==> config.mk <==
export PLATFORM = asap7
export DESIGN_NAME = seq_divider_flat
export DESIGN_NICKNAME = d
export VERILOG_FILES = /design/src/rtl/seq_divider_if.sv /design/src/rtl/seq_divider.sv /design/src/flat_wrapper.sv
export SDC_FILE = /design/constraint.sdc
export NUM_CORES = 1
export LEC_CHECK = 0
export BUFFER_PORTS_ARGS = -buffer_cell BUFx2_ASAP7_75t_R
export CAP_MARGIN = 0
export CORE_MARGIN = 3
export CORE_UTILIZATION = 33
export CORNER = BC
export DETAILED_ROUTE_END_ITERATION = 7
export HOLD_SLACK_MARGIN = 12.0
export PLACE_DENSITY = 0.58
export RECOVER_POWER = 50
export REMOVE_ABC_BUFFERS = 1
export SLEW_MARGIN = 5
export SYNTH_ARGS = -nofsm -noshare
export SYNTH_HDL_FRONTEND = slang
export SYNTH_SLANG_ARGS = --single-unit
export TNS_END_PERCENT = 30
==> constraint.sdc <==
# times in ps, capacitances in fF
create_clock -name clk_i -period 420 [get_ports clk_i]
set_clock_uncertainty 10 [all_clocks]
set_input_delay 84 -clock clk_i [delete_from_list [all_inputs] [get_ports clk_i]]
set_output_delay 84 -clock clk_i [all_outputs]
set_load 0.5 [all_outputs]
==> src/rtl/seq_divider_if.sv <==
// Operand/result handshake bundle for seq_divider.
// Signal suffixes are named from the divider's point of view.
interface seq_divider_if #(
    parameter int width_p = 8
);
    logic               valid_i;
    logic               ready_o;
    logic [width_p-1:0] dividend_i;
    logic [width_p-1:0] divisor_i;
    logic               valid_o;
    logic               ready_i;
    logic [width_p-1:0] quotient_o;
    logic [width_p-1:0] remainder_o;
    logic               div_by_zero_o;

    modport slave (
        input  valid_i, dividend_i, divisor_i, ready_i,
        output ready_o, valid_o, quotient_o, remainder_o, div_by_zero_o
    );

    modport master (
        output valid_i, dividend_i, divisor_i, ready_i,
        input  ready_o, valid_o, quotient_o, remainder_o, div_by_zero_o
    );
endinterface

==> src/rtl/seq_divider.sv <==
// Iterative unsigned restoring divider: one quotient bit per clock, MSB first.
// Operands in and results out over valid/ready; divide-by-zero just runs the algorithm.
module seq_divider #(
    parameter int width_p = 8
) (
    input  logic         clk_i,
    input  logic         reset_n_i,
    seq_divider_if.slave bus
);
    localparam int cnt_w_lp = $clog2(width_p + 1);

    typedef enum logic [1:0] {
        IDLE = 2'd0,
        BUSY = 2'd1,
        DONE = 2'd2
    } state_t;

    state_t              state_reg;
    logic [width_p-1:0]  q_reg;
    logic [width_p-1:0]  d_reg;
    logic [width_p-1:0]  r_reg;
    logic [cnt_w_lp-1:0] count_reg;
    logic                dbz_reg;

    logic [width_p:0]    trial;
    logic [width_p-1:0]  diff;
    logic                fits;

    // Only the low width_p bits of the partial remainder ever feed the next
    // trial, and after a subtraction the result is below D, so the stored
    // remainder and the difference can both be kept at width_p bits.
    always_comb begin
        trial = {r_reg, q_reg[width_p-1]};
        fits  = (trial >= {1'b0, d_reg});
        diff  = trial[width_p-1:0] - d_reg;
    end

    always_ff @(posedge clk_i or negedge reset_n_i) begin
        if (!reset_n_i) begin
            state_reg <= IDLE;
            q_reg     <= '0;
            d_reg     <= '0;
            r_reg     <= '0;
            count_reg <= '0;
            dbz_reg   <= 1'b0;
        end else begin
            case (state_reg)
                IDLE: begin
                    if (bus.valid_i) begin
                        q_reg     <= bus.dividend_i;
                        d_reg     <= bus.divisor_i;
                        r_reg     <= '0;
                        count_reg <= cnt_w_lp'(width_p);
                        dbz_reg   <= (bus.divisor_i == '0);
                        state_reg <= BUSY;
                    end
                end
                BUSY: begin
                    q_reg     <= {q_reg[width_p-2:0], fits};
                    r_reg     <= fits ? diff : trial[width_p-1:0];
                    count_reg <= count_reg - cnt_w_lp'(1);
                    if (count_reg == cnt_w_lp'(1)) begin
                        state_reg <= DONE;
                    end
                end
                DONE: begin
                    if (bus.ready_i) begin
                        state_reg <= IDLE;
                    end
                end
                default: state_reg <= IDLE;
            endcase
        end
    end

    // ready_o is gated by reset so it drops the moment reset asserts.
    assign bus.ready_o       = reset_n_i && (state_reg == IDLE);
    assign bus.valid_o       = (state_reg == DONE);
    assign bus.quotient_o    = q_reg;
    assign bus.remainder_o   = r_reg;
    assign bus.div_by_zero_o = dbz_reg;
endmodule

==> src/flat_wrapper.sv <==
// flat-port wrapper written by rule: the top's interface ports become plain ports
module seq_divider_flat 
#(
    parameter int width_p = 8
)
  (clk_i, reset_n_i, bus_valid_i, bus_dividend_i, bus_divisor_i, bus_ready_i, bus_ready_o, bus_valid_o, bus_quotient_o, bus_remainder_o, bus_div_by_zero_o);
  seq_divider_if #(.width_p(width_p)) bus_i ();
  input  logic clk_i;
  input  logic reset_n_i;
  input wire logic [$bits(bus_i.valid_i)-1:0] bus_valid_i;
  input wire logic [$bits(bus_i.dividend_i)-1:0] bus_dividend_i;
  input wire logic [$bits(bus_i.divisor_i)-1:0] bus_divisor_i;
  input wire logic [$bits(bus_i.ready_i)-1:0] bus_ready_i;
  output wire logic [$bits(bus_i.ready_o)-1:0] bus_ready_o;
  output wire logic [$bits(bus_i.valid_o)-1:0] bus_valid_o;
  output wire logic [$bits(bus_i.quotient_o)-1:0] bus_quotient_o;
  output wire logic [$bits(bus_i.remainder_o)-1:0] bus_remainder_o;
  output wire logic [$bits(bus_i.div_by_zero_o)-1:0] bus_div_by_zero_o;
  assign bus_i.valid_i = bus_valid_i;
  assign bus_i.dividend_i = bus_dividend_i;
  assign bus_i.divisor_i = bus_divisor_i;
  assign bus_i.ready_i = bus_ready_i;
  assign bus_ready_o = bus_i.ready_o;
  assign bus_valid_o = bus_i.valid_o;
  assign bus_quotient_o = bus_i.quotient_o;
  assign bus_remainder_o = bus_i.remainder_o;
  assign bus_div_by_zero_o = bus_i.div_by_zero_o;
  seq_divider #(.width_p(width_p)) u_core (.clk_i(clk_i), .reset_n_i(reset_n_i), .bus(bus_i));
endmodule
==> results of run 1 <==
==> how the worst max path moves through the flow <==
stage	end	slack, ps	depth (start not counted)
floorplan	u_core.bus.remainder_o[6]	173	9
global placement	bus_ready_o	152	3
detailed placement	bus_ready_o	152	3
CTS	bus_ready_o	152	3
global route	bus_ready_o	145	3
finish	bus_ready_o	154	3
==> cell families (layout without fill, tap and decap cells) <==
kind of cell	Yosys count	count (layout)	synth area share
buffers and inverters	42	74	0.0871
other	1	31	0.00138
XOR/XNOR	12	12	0.0626
AO/OA/AOI/OAI	72	72	0.271
AND/OR/NAND/NOR	62	62	0.188
flip-flops	31	31	0.371
adder cells (fa/ha/maj)	4	4	0.0189
==> synthesized netlist by cell type (9+ instances only) <==
library cell | instances | area, um^2
NOR2x1 | 11 | 0.962
NAND2x1 | 15 | 1.31
OA211x2 | 11 | 1.28
OAI21x1 | 9 | 1.05
AO21x1 | 14 | 1.22
DFFASRHQNx1 | 31 | 11.8
INVx1 | 20 | 0.875
OR3x1 | 13 | 1.14
==> layout by cell type, fill, tap and decap left out <==
cell / n
OR4x1: 1
DFFASRHQNx1: 31
NAND2x1: 15
INVx1: 20
OR3x1: 13
AO22x1: 2
XNOR2x1: 4
AND3x1: 6
AO31x2: 2
NOR2x1: 11
BUFx12: 1
AO21x1: 14
INVx2: 8
AOI221x1: 2
OA211x2: 11
FAx1: 1
XNOR2x2: 8
AOI21x1: 8
OAI22x1: 1
AND2x2: 8
TIEHIx1: 31
OR5x1: 2
AND4x1: 3
AOI211x1: 1
OR2x2: 1
AO221x1: 6
MAJx2: 3
OAI21x1: 9
AND5x2: 2
AO32x1: 8
OA21x2: 8
BUFx2: 45
==> stage by stage <==
step / cells / setup WS, ps / hold WS (ps) / power, mW / util
global placement: 348 / 152 / 31.4 / 0.937 / 0.396
finish: 356 / 154 / 32.0 / 1.01 / 0.404
CTS: 356 / 152 / 32.0 / 1.02 / 0.404
global route: 356 / 145 / 33.9 / 1.06 / 0.404
floorplan: 240 / 173 / 30.0 / 0.837 / -
detailed placement: 348 / 152 / 31.6 / 0.940 / 0.396
==> power by group <==
group          switching (mW)  internal (mW)
combinational           0.286          0.344
clock                  0.0383         0.0380
sequential             0.0993          0.202
==> routing by layer <==
layer	global-route usage	wire length [um]	share of wire
M3	0.0650	309	0.46
M7	0	0	0
M2	0.0681	252	0.38
M5	0.0168	45	0.067
M4	0.0136	61	0.091
M6	0	0	0
==> worst max-delay path, cell delays in order <==
cell	delay [ps]
BUFx2	47
AND3x1	24
BUFx2	13
==> final cells by class <==
class                      count  area [um^2]  area share
clock buffer                   8        0.744      0.0200
inverter                      28         1.34      0.0361
multi-input combinational    150         17.1       0.461
sequential                    31         11.8       0.317
tap                           70         2.04      0.0550
tie                           31         1.36      0.0365
timing repair buffer          38         2.77      0.0747
==> metrics.yaml, run 1 <==
status:
  status: "finished clean"
synth:
  synth_ff_type: "DFFASRHQNx1"
  netlist_instances: 224
  ys_ff_latch: 31
  async_flop_share: 1.00
  netlist-cell-type-count: 33
  avgSynthCellArea_um2: 0.141
  yosys_warnings: 1
  synth-seq-area-share: 0.371
  synth.cell_area_um2: 31.7
setup_path:
  cp-start-kind: "primary input"
  reg2reg_depth: 7
  cp-startpoint: "reset_n_i"
  rr_endpoint: "u_core.bus.remainder_o[7]"
  crit_arrival_ps: 172
  required_ps: 326
  critPathCaptureType: "output pin"
  critPathMaxFanout: 32
  reg2reg_slack_ps: 156
  r2r_start: "u_core.d_reg[2]"
  crit_type: "primary input to output pin"
sta:
  worst_pin_slew_ps: 139
  hold_viol: 0
  rsz0062_at_grt: "no"
  setup_tns_ps: 0
  period_needed_ps: 266
  max_freq_mhz: 3770
  fin_crit_sh: 0.632
  relSlewSlack: 0.566
  setup_viol: 0
  slew_viol_final: 0
worst_hold_path:
  hold-path-endpoint: "u_core.bus.quotient_o[5]"
  hp-start: "u_core.bus.quotient_o[5]"
  hp-class: "flop to flop"
  hold_path_depth: 1
power:
  peakVddDrop_uv: 4260
  powerDensity_nw_per_um2: 27200
  p_leak_nw: 17.5
routing:
  routed_wl_um: 668
  drc: 0
  viasPerCell: 6.34
  ant_nets: 0
  drt_iter0_markers: 74
  avgRoutedWirePerCell_um: 1.88
  via_count: 2257
  drt_pass1_iterations: 3
clock_tree:
  clk_latency_ps: 37
  ctsHoldBuffers: 0
  htreeDepth: 2
  cts.clk_slew.worst_paths_ps: 22
  cts_tree: "done"
  clock_sinks: 31
  post-cts-setup-buffer-count: 0
  root_buffer: "BUFx2"
  clock_path_buffers: 2
  cts_buffers: 5
  post_cts_resized: 0
floorplan:
  fp.dieW_um: 15.8
  initial_core_util: 0.345
  ios: 39
  dieArea_um2: 249
  core.rowCount: 35
  coreArea_um2: 91.9
  die_h_um: 15.8
global_route:
  grt_overflow: 0
  grt_max_degree: 33
  globalRouteTotalUtil: 0.0334
  grt_pass1_vias: 2113
  grt_pass1_wl_um: 1090
placement:
  gp_congestion: 0.519
  dp_hpwl_um: 531
  place.port_buffers: 38
  placed_area_um2: 36.4
layout:
  n_antenna_cell: 0
  design_area_um2: 37.1
  drive_gt1_frac: 0.339
  syn_to_final_growth_pct: 17.2
  n_fill_cell: 498
  fin_nets: 306
flow_run:
  drv_cap: 0
(Power assumes the default switching activity.)
==> run 2: changes to the inputs <==
--- a/config.mk
+++ b/config.mk
@@ -5,6 +5,7 @@
 export SDC_FILE = /design/constraint.sdc
 export NUM_CORES = 1
 export LEC_CHECK = 0
+export ABC_AREA = 1
 export BUFFER_PORTS_ARGS = -buffer_cell BUFx2_ASAP7_75t_R
 export CAP_MARGIN = 0
 export CORE_MARGIN = 3
@@ -12,7 +13,7 @@
 export CORNER = BC
 export DETAILED_ROUTE_END_ITERATION = 7
 export HOLD_SLACK_MARGIN = 12.0
-export PLACE_DENSITY = 0.58
+export PLACE_DENSITY = 0.6
 export RECOVER_POWER = 50
 export REMOVE_ABC_BUFFERS = 1
 export SLEW_MARGIN = 5
==> constraint.sdc (replaced) <==
# times in ps, capacitances in fF
create_clock -name clk_i -period 230 [get_ports clk_i]
set_clock_uncertainty 10 [all_clocks]
set_input_delay 46 -clock clk_i [delete_from_list [all_inputs] [get_ports clk_i]]
set_output_delay 46 -clock clk_i [all_outputs]
set_load 0.5 [all_outputs]
==> run 2 against run 1 <==
  * Global-route usage grew 0.080 points
  * Non-clock buffer count rose by 19
  * Die area is 4.0% higher
  * Flip-flop and latch count unchanged
  * Hold slack lost 18 ps
  * Register-to-register slack worse by 150 ps
  * First-iteration DRC count shrank 61%
  * Setup slack lost 140 ps
  * Largest cell class unchanged
  * Via count increased by 5.0%
  * Count of clock-buffer cells in the layout unchanged
  * Core utilization increased by 2.2 points
  * Critical path depth grew 6
==> metrics.yaml, run 2 <==
clock_tree:
  clk_latency_ps: 37  # about the same
  cts_tree: "done"
  post_cts_resized: 0  # unchanged
  root_buffer: "BUFx2"
  clock_path_buffers: 2  # unchanged
  htreeDepth: 2  # unchanged
  clock_sinks: 31  # unchanged
  cts_buffers: 5  # unchanged
  cts.clk_slew.worst_paths_ps: 23  # about the same
setup_path:
  crit_type: "flop to flop"
  cp-start-kind: "flop"
  reg2reg_depth: 9  # +2
  r2r_start: "u_core.bus.remainder_o[1]"
  max_stage_delay_ps: 58  # +10 ps
  required_ps: 244  # -82 ps
  critPathSlowestCell: "DFFASRHQNx1"
  cp-startpoint: "u_core.bus.remainder_o[1]"
  reg2reg_slack_ps: 11  # -145 ps
  critPathCaptureType: "flop"
  crit_arrival_ps: 233  # +61 ps
  critPathMaxFanout: 9  # -72%
  rr_endpoint: "u_core.bus.remainder_o[6]"
  crit_chain: "BUFx3 > XNOR2x1 > NAND2x1 > NOR2x1 > NAND2x1 > OAI21x1 > NOR2x2 > NOR2x1 > OAI21x1"
  critPathCapture: "u_core.bus.remainder_o[6]"
worst_hold_path:
  hp-class: "primary input to flop"
  hp-start: "bus_divisor_i[1]"
sta:
  setup_viol: 0  # unchanged
  fin_crit_sh: 0.952
  hold_viol: 0  # unchanged
  relSlewSlack: 0.660  # +0.0934
  rsz0062_at_grt: "no"
  max_freq_mhz: 4570
  worst_pin_slew_ps: 109  # -29.9 ps
  period_needed_ps: 219
  slew_viol_final: 0  # unchanged
routing:
  wl_m3_um: 324  # +4.9%
  viasPerCell: 5.61  # -11%
  m4WireLength_um: 112  # +84%
  avgRoutedWirePerCell_um: 1.71  # -8.8%
  ant_nets: 0  # unchanged
  wirelength_m2_um: 251  # -0.40%
  drt_iter0_markers: 29  # -61%
  routed_wl_um: 722  # +8.1%
  via_count: 2369  # +5.0%
  drc: 0  # unchanged
  drt_pass1_iterations: 2  # -1
placement:
  dp_hpwl_um: 582  # +9.6%
  gp_congestion: 0.564  # +8.7%
  place.port_buffers: 38  # unchanged
  dpl.cell_count: 401  # +15%
synth:
  synth_compound_area_frac: 0.227  # -0.0434
  netlist-cell-type-count: 32  # -3.0%
  synth_comb_area_leader: "simple AND/OR/NAND/NOR gates"
  yosys_warnings: 1  # unchanged
  synth_ff_type: "DFFASRHQNx1"
  synthSimpleGateAreaFrac: 0.255  # +0.0667
  synth_common_cells: "NOR2x1, DFFASRHQNx1, INVx1, AO21x1, NAND2x1"
  netlist_instances: 262  # +17%
  synth_adder_area_share: 0.00605  # -0.0128
  synth.cell_area_um2: 33.7  # +6.5%
  avgSynthCellArea_um2: 0.129  # -8.9%
  synth_top_area_frac: 0.348  # -0.0228
  synth_xor_area_frac: 0.0783  # +0.0156
  synth_area_leaders: "DFFASRHQNx1, NOR2x1, OAI21x1"
  yosysMostFrequentCell: "NOR2x1"
  synth-seq-area-share: 0.348  # -0.0228
  async_flop_share: 1.00  # unchanged
  ys_ff_latch: 31  # unchanged
  yosys.area.top_type: "DFFASRHQNx1"
global_route:
  globalRouteTotalUtil: 0.0342  # +0.000797
  grt_pass1_wl_um: 1150  # +6.1%
  grt_max_degree: 32  # -3.0%
  grt_overflow: 0  # unchanged
  grt_pass1_vias: 2280  # +7.9%
layout:
  n_antenna_cell: 0  # unchanged
  syn_to_final_growth_pct: 23.2
  final_util: 0.426  # +0.0217
  layout_common_cells: "BUFx2, NOR2x1, INVx1, DFFASRHQNx1, TIEHIx1"
  layout_commonest_cell: "BUFx2"
  drive_gt1_frac: 0.306  # -0.0334
  fin_nets: 370  # +21%
  final_cells: 422  # +19%
flow_run:
  drv_cap: 0  # unchanged
floorplan:
  die_h_um: 16.1  # +2.0%
  dieArea_um2: 260  # +4.0%
  coreArea_um2: 97.6  # +6.3%
  fp.dieW_um: 16.1  # +2.0%
  initial_core_util: 0.345  # +0.000832
  ios: 39  # unchanged
  core.rowCount: 36  # +2.9%
status:
  status: "finished clean"
-- run 2: cell types whose count changed after synthesis, sizes merged, moves of 11 or more --
cell,previous run,this run
AO21,14,30
NOR2,11,42
OR3,13,1
NAND2,15,31
OAI21,9,25
OA211,11,0
INV,28,43
-- run 2: final cells by class --
cell class | count | area [um^2]
Fill cell | 517 | 56.1
Multi-Input combinational cell | 180 | 19.1
Sequential cell | 31 | 11.8
Timing Repair Buffer | 57 | 4.27
Inverter | 43 | 2.23
Tap cell | 72 | 2.10
Tie cell | 31 | 1.36
Clock buffer | 8 | 0.744
-- run 2: timing repair --
item                                    CTS  global route
hold endpoints to repair                  9             0
setup buffers                             0             5
hold buffers                              8             0
endpoints found under the setup margin    0             3
-- run 2: how the worst min path moves through the flow --
stage | slack [ps] | depth (start not counted) | end
2_1_floorplan | 19 | 0 | u_core.bus.div_by_zero_o
3_3_place_gp | 29 | 1 | u_core.bus.div_by_zero_o
3_5_place_dp | 29 | 1 | u_core.bus.div_by_zero_o
4_1_cts | 12 | 3 | u_core.bus.div_by_zero_o
5_1_grt | 12 | 3 | u_core.bus.div_by_zero_o
6_report | 14 | 3 | u_core.bus.div_by_zero_o
-- run 2: metrics by stage --
stage | worst slack, ps | hold slack (ps) | instance area [um^2] | setup TNS, ps
4_1_cts | 8.53 | 12.4 | 41.2 | 0
3_5_place_dp | 11.8 | 29.5 | 39.8 | 0
2_1_floorplan | -45.6 | 19.1 | 34.4 | -539
5_1_grt | 3.08 | 12.1 | 41.6 | 0
3_3_place_gp | 11.9 | 29.0 | 39.8 | 0
6_report | 11.0 | 13.7 | 41.6 | 0
-- run 2: worst max-delay path: cells and delay by family, from the launching register on --
family,cells,cell delay (ps)
AOI/OAI and AO/OA,2,22
xor gates and xnor gates,1,16
DFF,1,58
buffers and inverters,1,23
and+or+nand+nor,5,75
-- run 2: cells by family after synthesis --
family          Yosys count
fa+ha+maj                 1
compound gates           74
buf+inv                  50
simple gates             89
other cells               1
flops                    31
xor+xnor                 16
-- run 2: layer usage --
layer / track usage / part of all wire / up-vias
M6: 0 / 0 / 0
M5: 0.0119 / 0.047 / 0
M7: 0 / 0 / -
M3: 0.0639 / 0.45 / 115
M2: 0.0682 / 0.35 / 1264
M1: - / - / 961
M4: 0.0243 / 0.16 / 29
Power of run 2 is left out: the tool's default activity adds up to more than one toggle a clock period on the data nets, which glitch-free logic cannot reach.
==> run 3: changes to the inputs <==
--- a/config.mk
+++ b/config.mk
@@ -7,13 +7,13 @@
 export LEC_CHECK = 0
 export ABC_AREA = 1
 export BUFFER_PORTS_ARGS = -buffer_cell BUFx2_ASAP7_75t_R
-export CAP_MARGIN = 0
+export CAP_MARGIN = 10
 export CORE_MARGIN = 3
 export CORE_UTILIZATION = 33
 export CORNER = BC
 export DETAILED_ROUTE_END_ITERATION = 7
 export HOLD_SLACK_MARGIN = 12.0
-export PLACE_DENSITY = 0.6
+export PLACE_DENSITY = 0.58
 export RECOVER_POWER = 50
 export REMOVE_ABC_BUFFERS = 1
 export SLEW_MARGIN = 5
==> constraint.sdc (replaced) <==
# times in ps, capacitances in fF
create_clock -name clk_i -period 210 [get_ports clk_i]
set_clock_uncertainty 10 [all_clocks]
set_input_delay 42 -clock clk_i [delete_from_list [all_inputs] [get_ports clk_i]]
set_output_delay 42 -clock clk_i [all_outputs]
set_load 0.5 [all_outputs]
==> run 3 against run 2 <==
  * Core utilization up 2.4 points
  * First-iteration DRC count up 69%
  * Non-clock buffer count up 25
  * Routed wire length up 3.2%
  * Cell count up 6.2%
  * Register-to-register slack worse by 11 ps
==> metrics.yaml, run 3 (synthesized netlist as in run 2, its figures left out) <==
clock_tree:
  root_buffer: "BUFx2"
  htreeDepth: 2  # unchanged
  cts_buffers: 5  # unchanged
  cts_tree: "done"
  clock_path_buffers: 2  # unchanged
  clock_sinks: 31  # unchanged
  clk_latency_ps: 37  # about the same
  cts.clk_slew.worst_paths_ps: 23  # about the same
routing:
  drt_iter0_markers: 49  # +69%
  drc: 0  # unchanged
  drt_pass1_iterations: 3  # +1
  ant_nets: 0  # unchanged
  via_count: 2501  # +5.6%
  routed_wl_um: 745  # +3.2%
  viasPerCell: 5.58  # -0.55%
  avgRoutedWirePerCell_um: 1.66  # -2.8%
setup_path:
  critPathCaptureType: "flop"
  critPathMaxFanout: 8  # -1
  required_ps: 224  # -20 ps
  crit_arrival_ps: 224  # -9 ps
  max_stage_delay_ps: 58  # about the same
  crit_chain: "XOR2x2 > NOR2x2 > INVx2 > OAI21x1 > NAND2x2 > NAND2x2 > NOR2x1 > OAI21x1"
  crit_type: "flop to flop"
  critPathSlowestCell: "DFFASRHQNx1"
  cp-start-kind: "flop"
sta:
  worst_pin_slew_ps: 101  # -7.93 ps
  slew_viol_final: 0  # unchanged
  period_needed_ps: 210  # -9.42 ps
  max_freq_mhz: 4770  # +4.5%
  relSlewSlack: 0.685  # +0.0248
  rsz0062_at_grt: "yes"
  fin_crit_sh: 0.998  # +0.0458
  setup_viol: 0  # unchanged
  hold_viol: 0  # unchanged
worst_hold_path:
  hp-class: "primary input to flop"
floorplan:
  fp.dieW_um: 16.1  # unchanged
  initial_core_util: 0.345  # unchanged
  core.rowCount: 36  # unchanged
  ios: 39  # unchanged
  die_h_um: 16.1  # unchanged
  dieArea_um2: 260  # unchanged
  coreArea_um2: 97.6  # unchanged
layout:
  n_fill_cell: 539  # +4.3%
  fin_nets: 396  # +7.0%
  multi_input_area_um2: 19.2  # +0.76%
  n_antenna_cell: 0  # unchanged
  seqCellArea_um2: 11.8  # unchanged
  layout_commonest_cell: "BUFx2"
  final_util: 0.450  # +0.0243
  syn_to_final_growth_pct: 30.3
  layout_common_cells: "BUFx2, NOR2x1, INVx1, BUFx3"
  drive_gt1_frac: 0.351  # +0.0453
global_route:
  grt_pass1_wl_um: 1180  # +2.4%
  grt_pass1_vias: 2426  # +6.4%
  globalRouteTotalUtil: 0.0349  # +0.000671
  grt_overflow: 0  # unchanged
  grt_max_degree: 32  # unchanged
placement:
  place.port_buffers: 38  # unchanged
  gp_congestion: 0.561  # -0.41%
  dp_hpwl_um: 611  # +4.9%
flow_run:
  drv_cap: 0  # unchanged
status:
  status: "finished clean"
==> run 3: cell types whose count changed in the layout (fill, tap and decap cells not counted), sizes merged <==
cell	before	now
BUF	65	90
NOR2	42	43
==> run 3: through the flow <==
step | cells | area, um^2 | worst slack [ps] | TNS, ps | hold slack [ps]
6_report | 448 | 43.9 | 0.443 | 0 | 15.8
4_1_cts | 444 | 43.6 | -0.463 | -0.463 | 14.8
5_1_grt | 448 | 43.9 | -7.42 | -54.5 | 14.0
3_5_place_dp | 423 | 41.8 | -0.667 | -2.22 | 29.0
3_3_place_gp | 423 | 41.8 | 0.467 | 0 | 28.8
2_1_floorplan | 285 | 34.4 | -65.6 | -937 | 15.1
==> run 3: layout make-up <==
class                      count  share of cell area
tie                           31              0.0309
clock buffer                   8              0.0169
inverter                      43              0.0504
tap                           72              0.0478
timing repair buffer          82               0.148
multi-input combinational    181               0.438
sequential                    31               0.268
==> run 3: path summary, 6_finish.rpt <==
| path | endpoint | slack, ps | depth (start not counted) | from |
|---|---|---|---|---|
| min | u_core.bus.quotient_o[6] | 16 | 3 | bus_dividend_i[6] |
| max | u_core.bus.remainder_o[3] | 0.4 | 8 | u_core.d_reg[3] |
| max in group asynchronous | u_core.d_reg[2] | 144 | 2 | reset_n_i |
| max reg2reg | u_core.bus.remainder_o[3] | 0.4 | 8 | u_core.d_reg[3] |
| min reg2reg | u_core.bus.quotient_o[6] | 42 | 2 | u_core.bus.quotient_o[6] |
| min in group asynchronous | u_core.bus.quotient_o[2] | 24 | 2 | reset_n_i |
==> run 3: layer usage <==
layer / vias to the layer above / GRT usage / routed length (um)
M4: 21 / 0.0241 / 95
M6: 0 / 0 / 0
M2: 1372 / 0.0669 / 266
M3: 95 / 0.0698 / 358
M1: 1013 / - / -
M5: 0 / 0.00967 / 25
M7: - / 0 / 0
==> run 3: what timing repair did <==
item                                    CTS  global route
gates cloned                              0             1
setup buffers                             3             3
pin swaps                                 3             7
endpoints found under the hold margin     9             0
hold buffers                             10             0
endpoints found under the setup margin    9             9
resized for setup                         0             1
==> run 3: worst max-delay path, delay by kind of cell (launching register included) <==
kind            cells  cell delay (ps)
compound gates      2               27
flops               1               58
xor+xnor            1               31
buf+inv             1                8
simple gates        4               58
Power of run 3 is left out for the same reason.
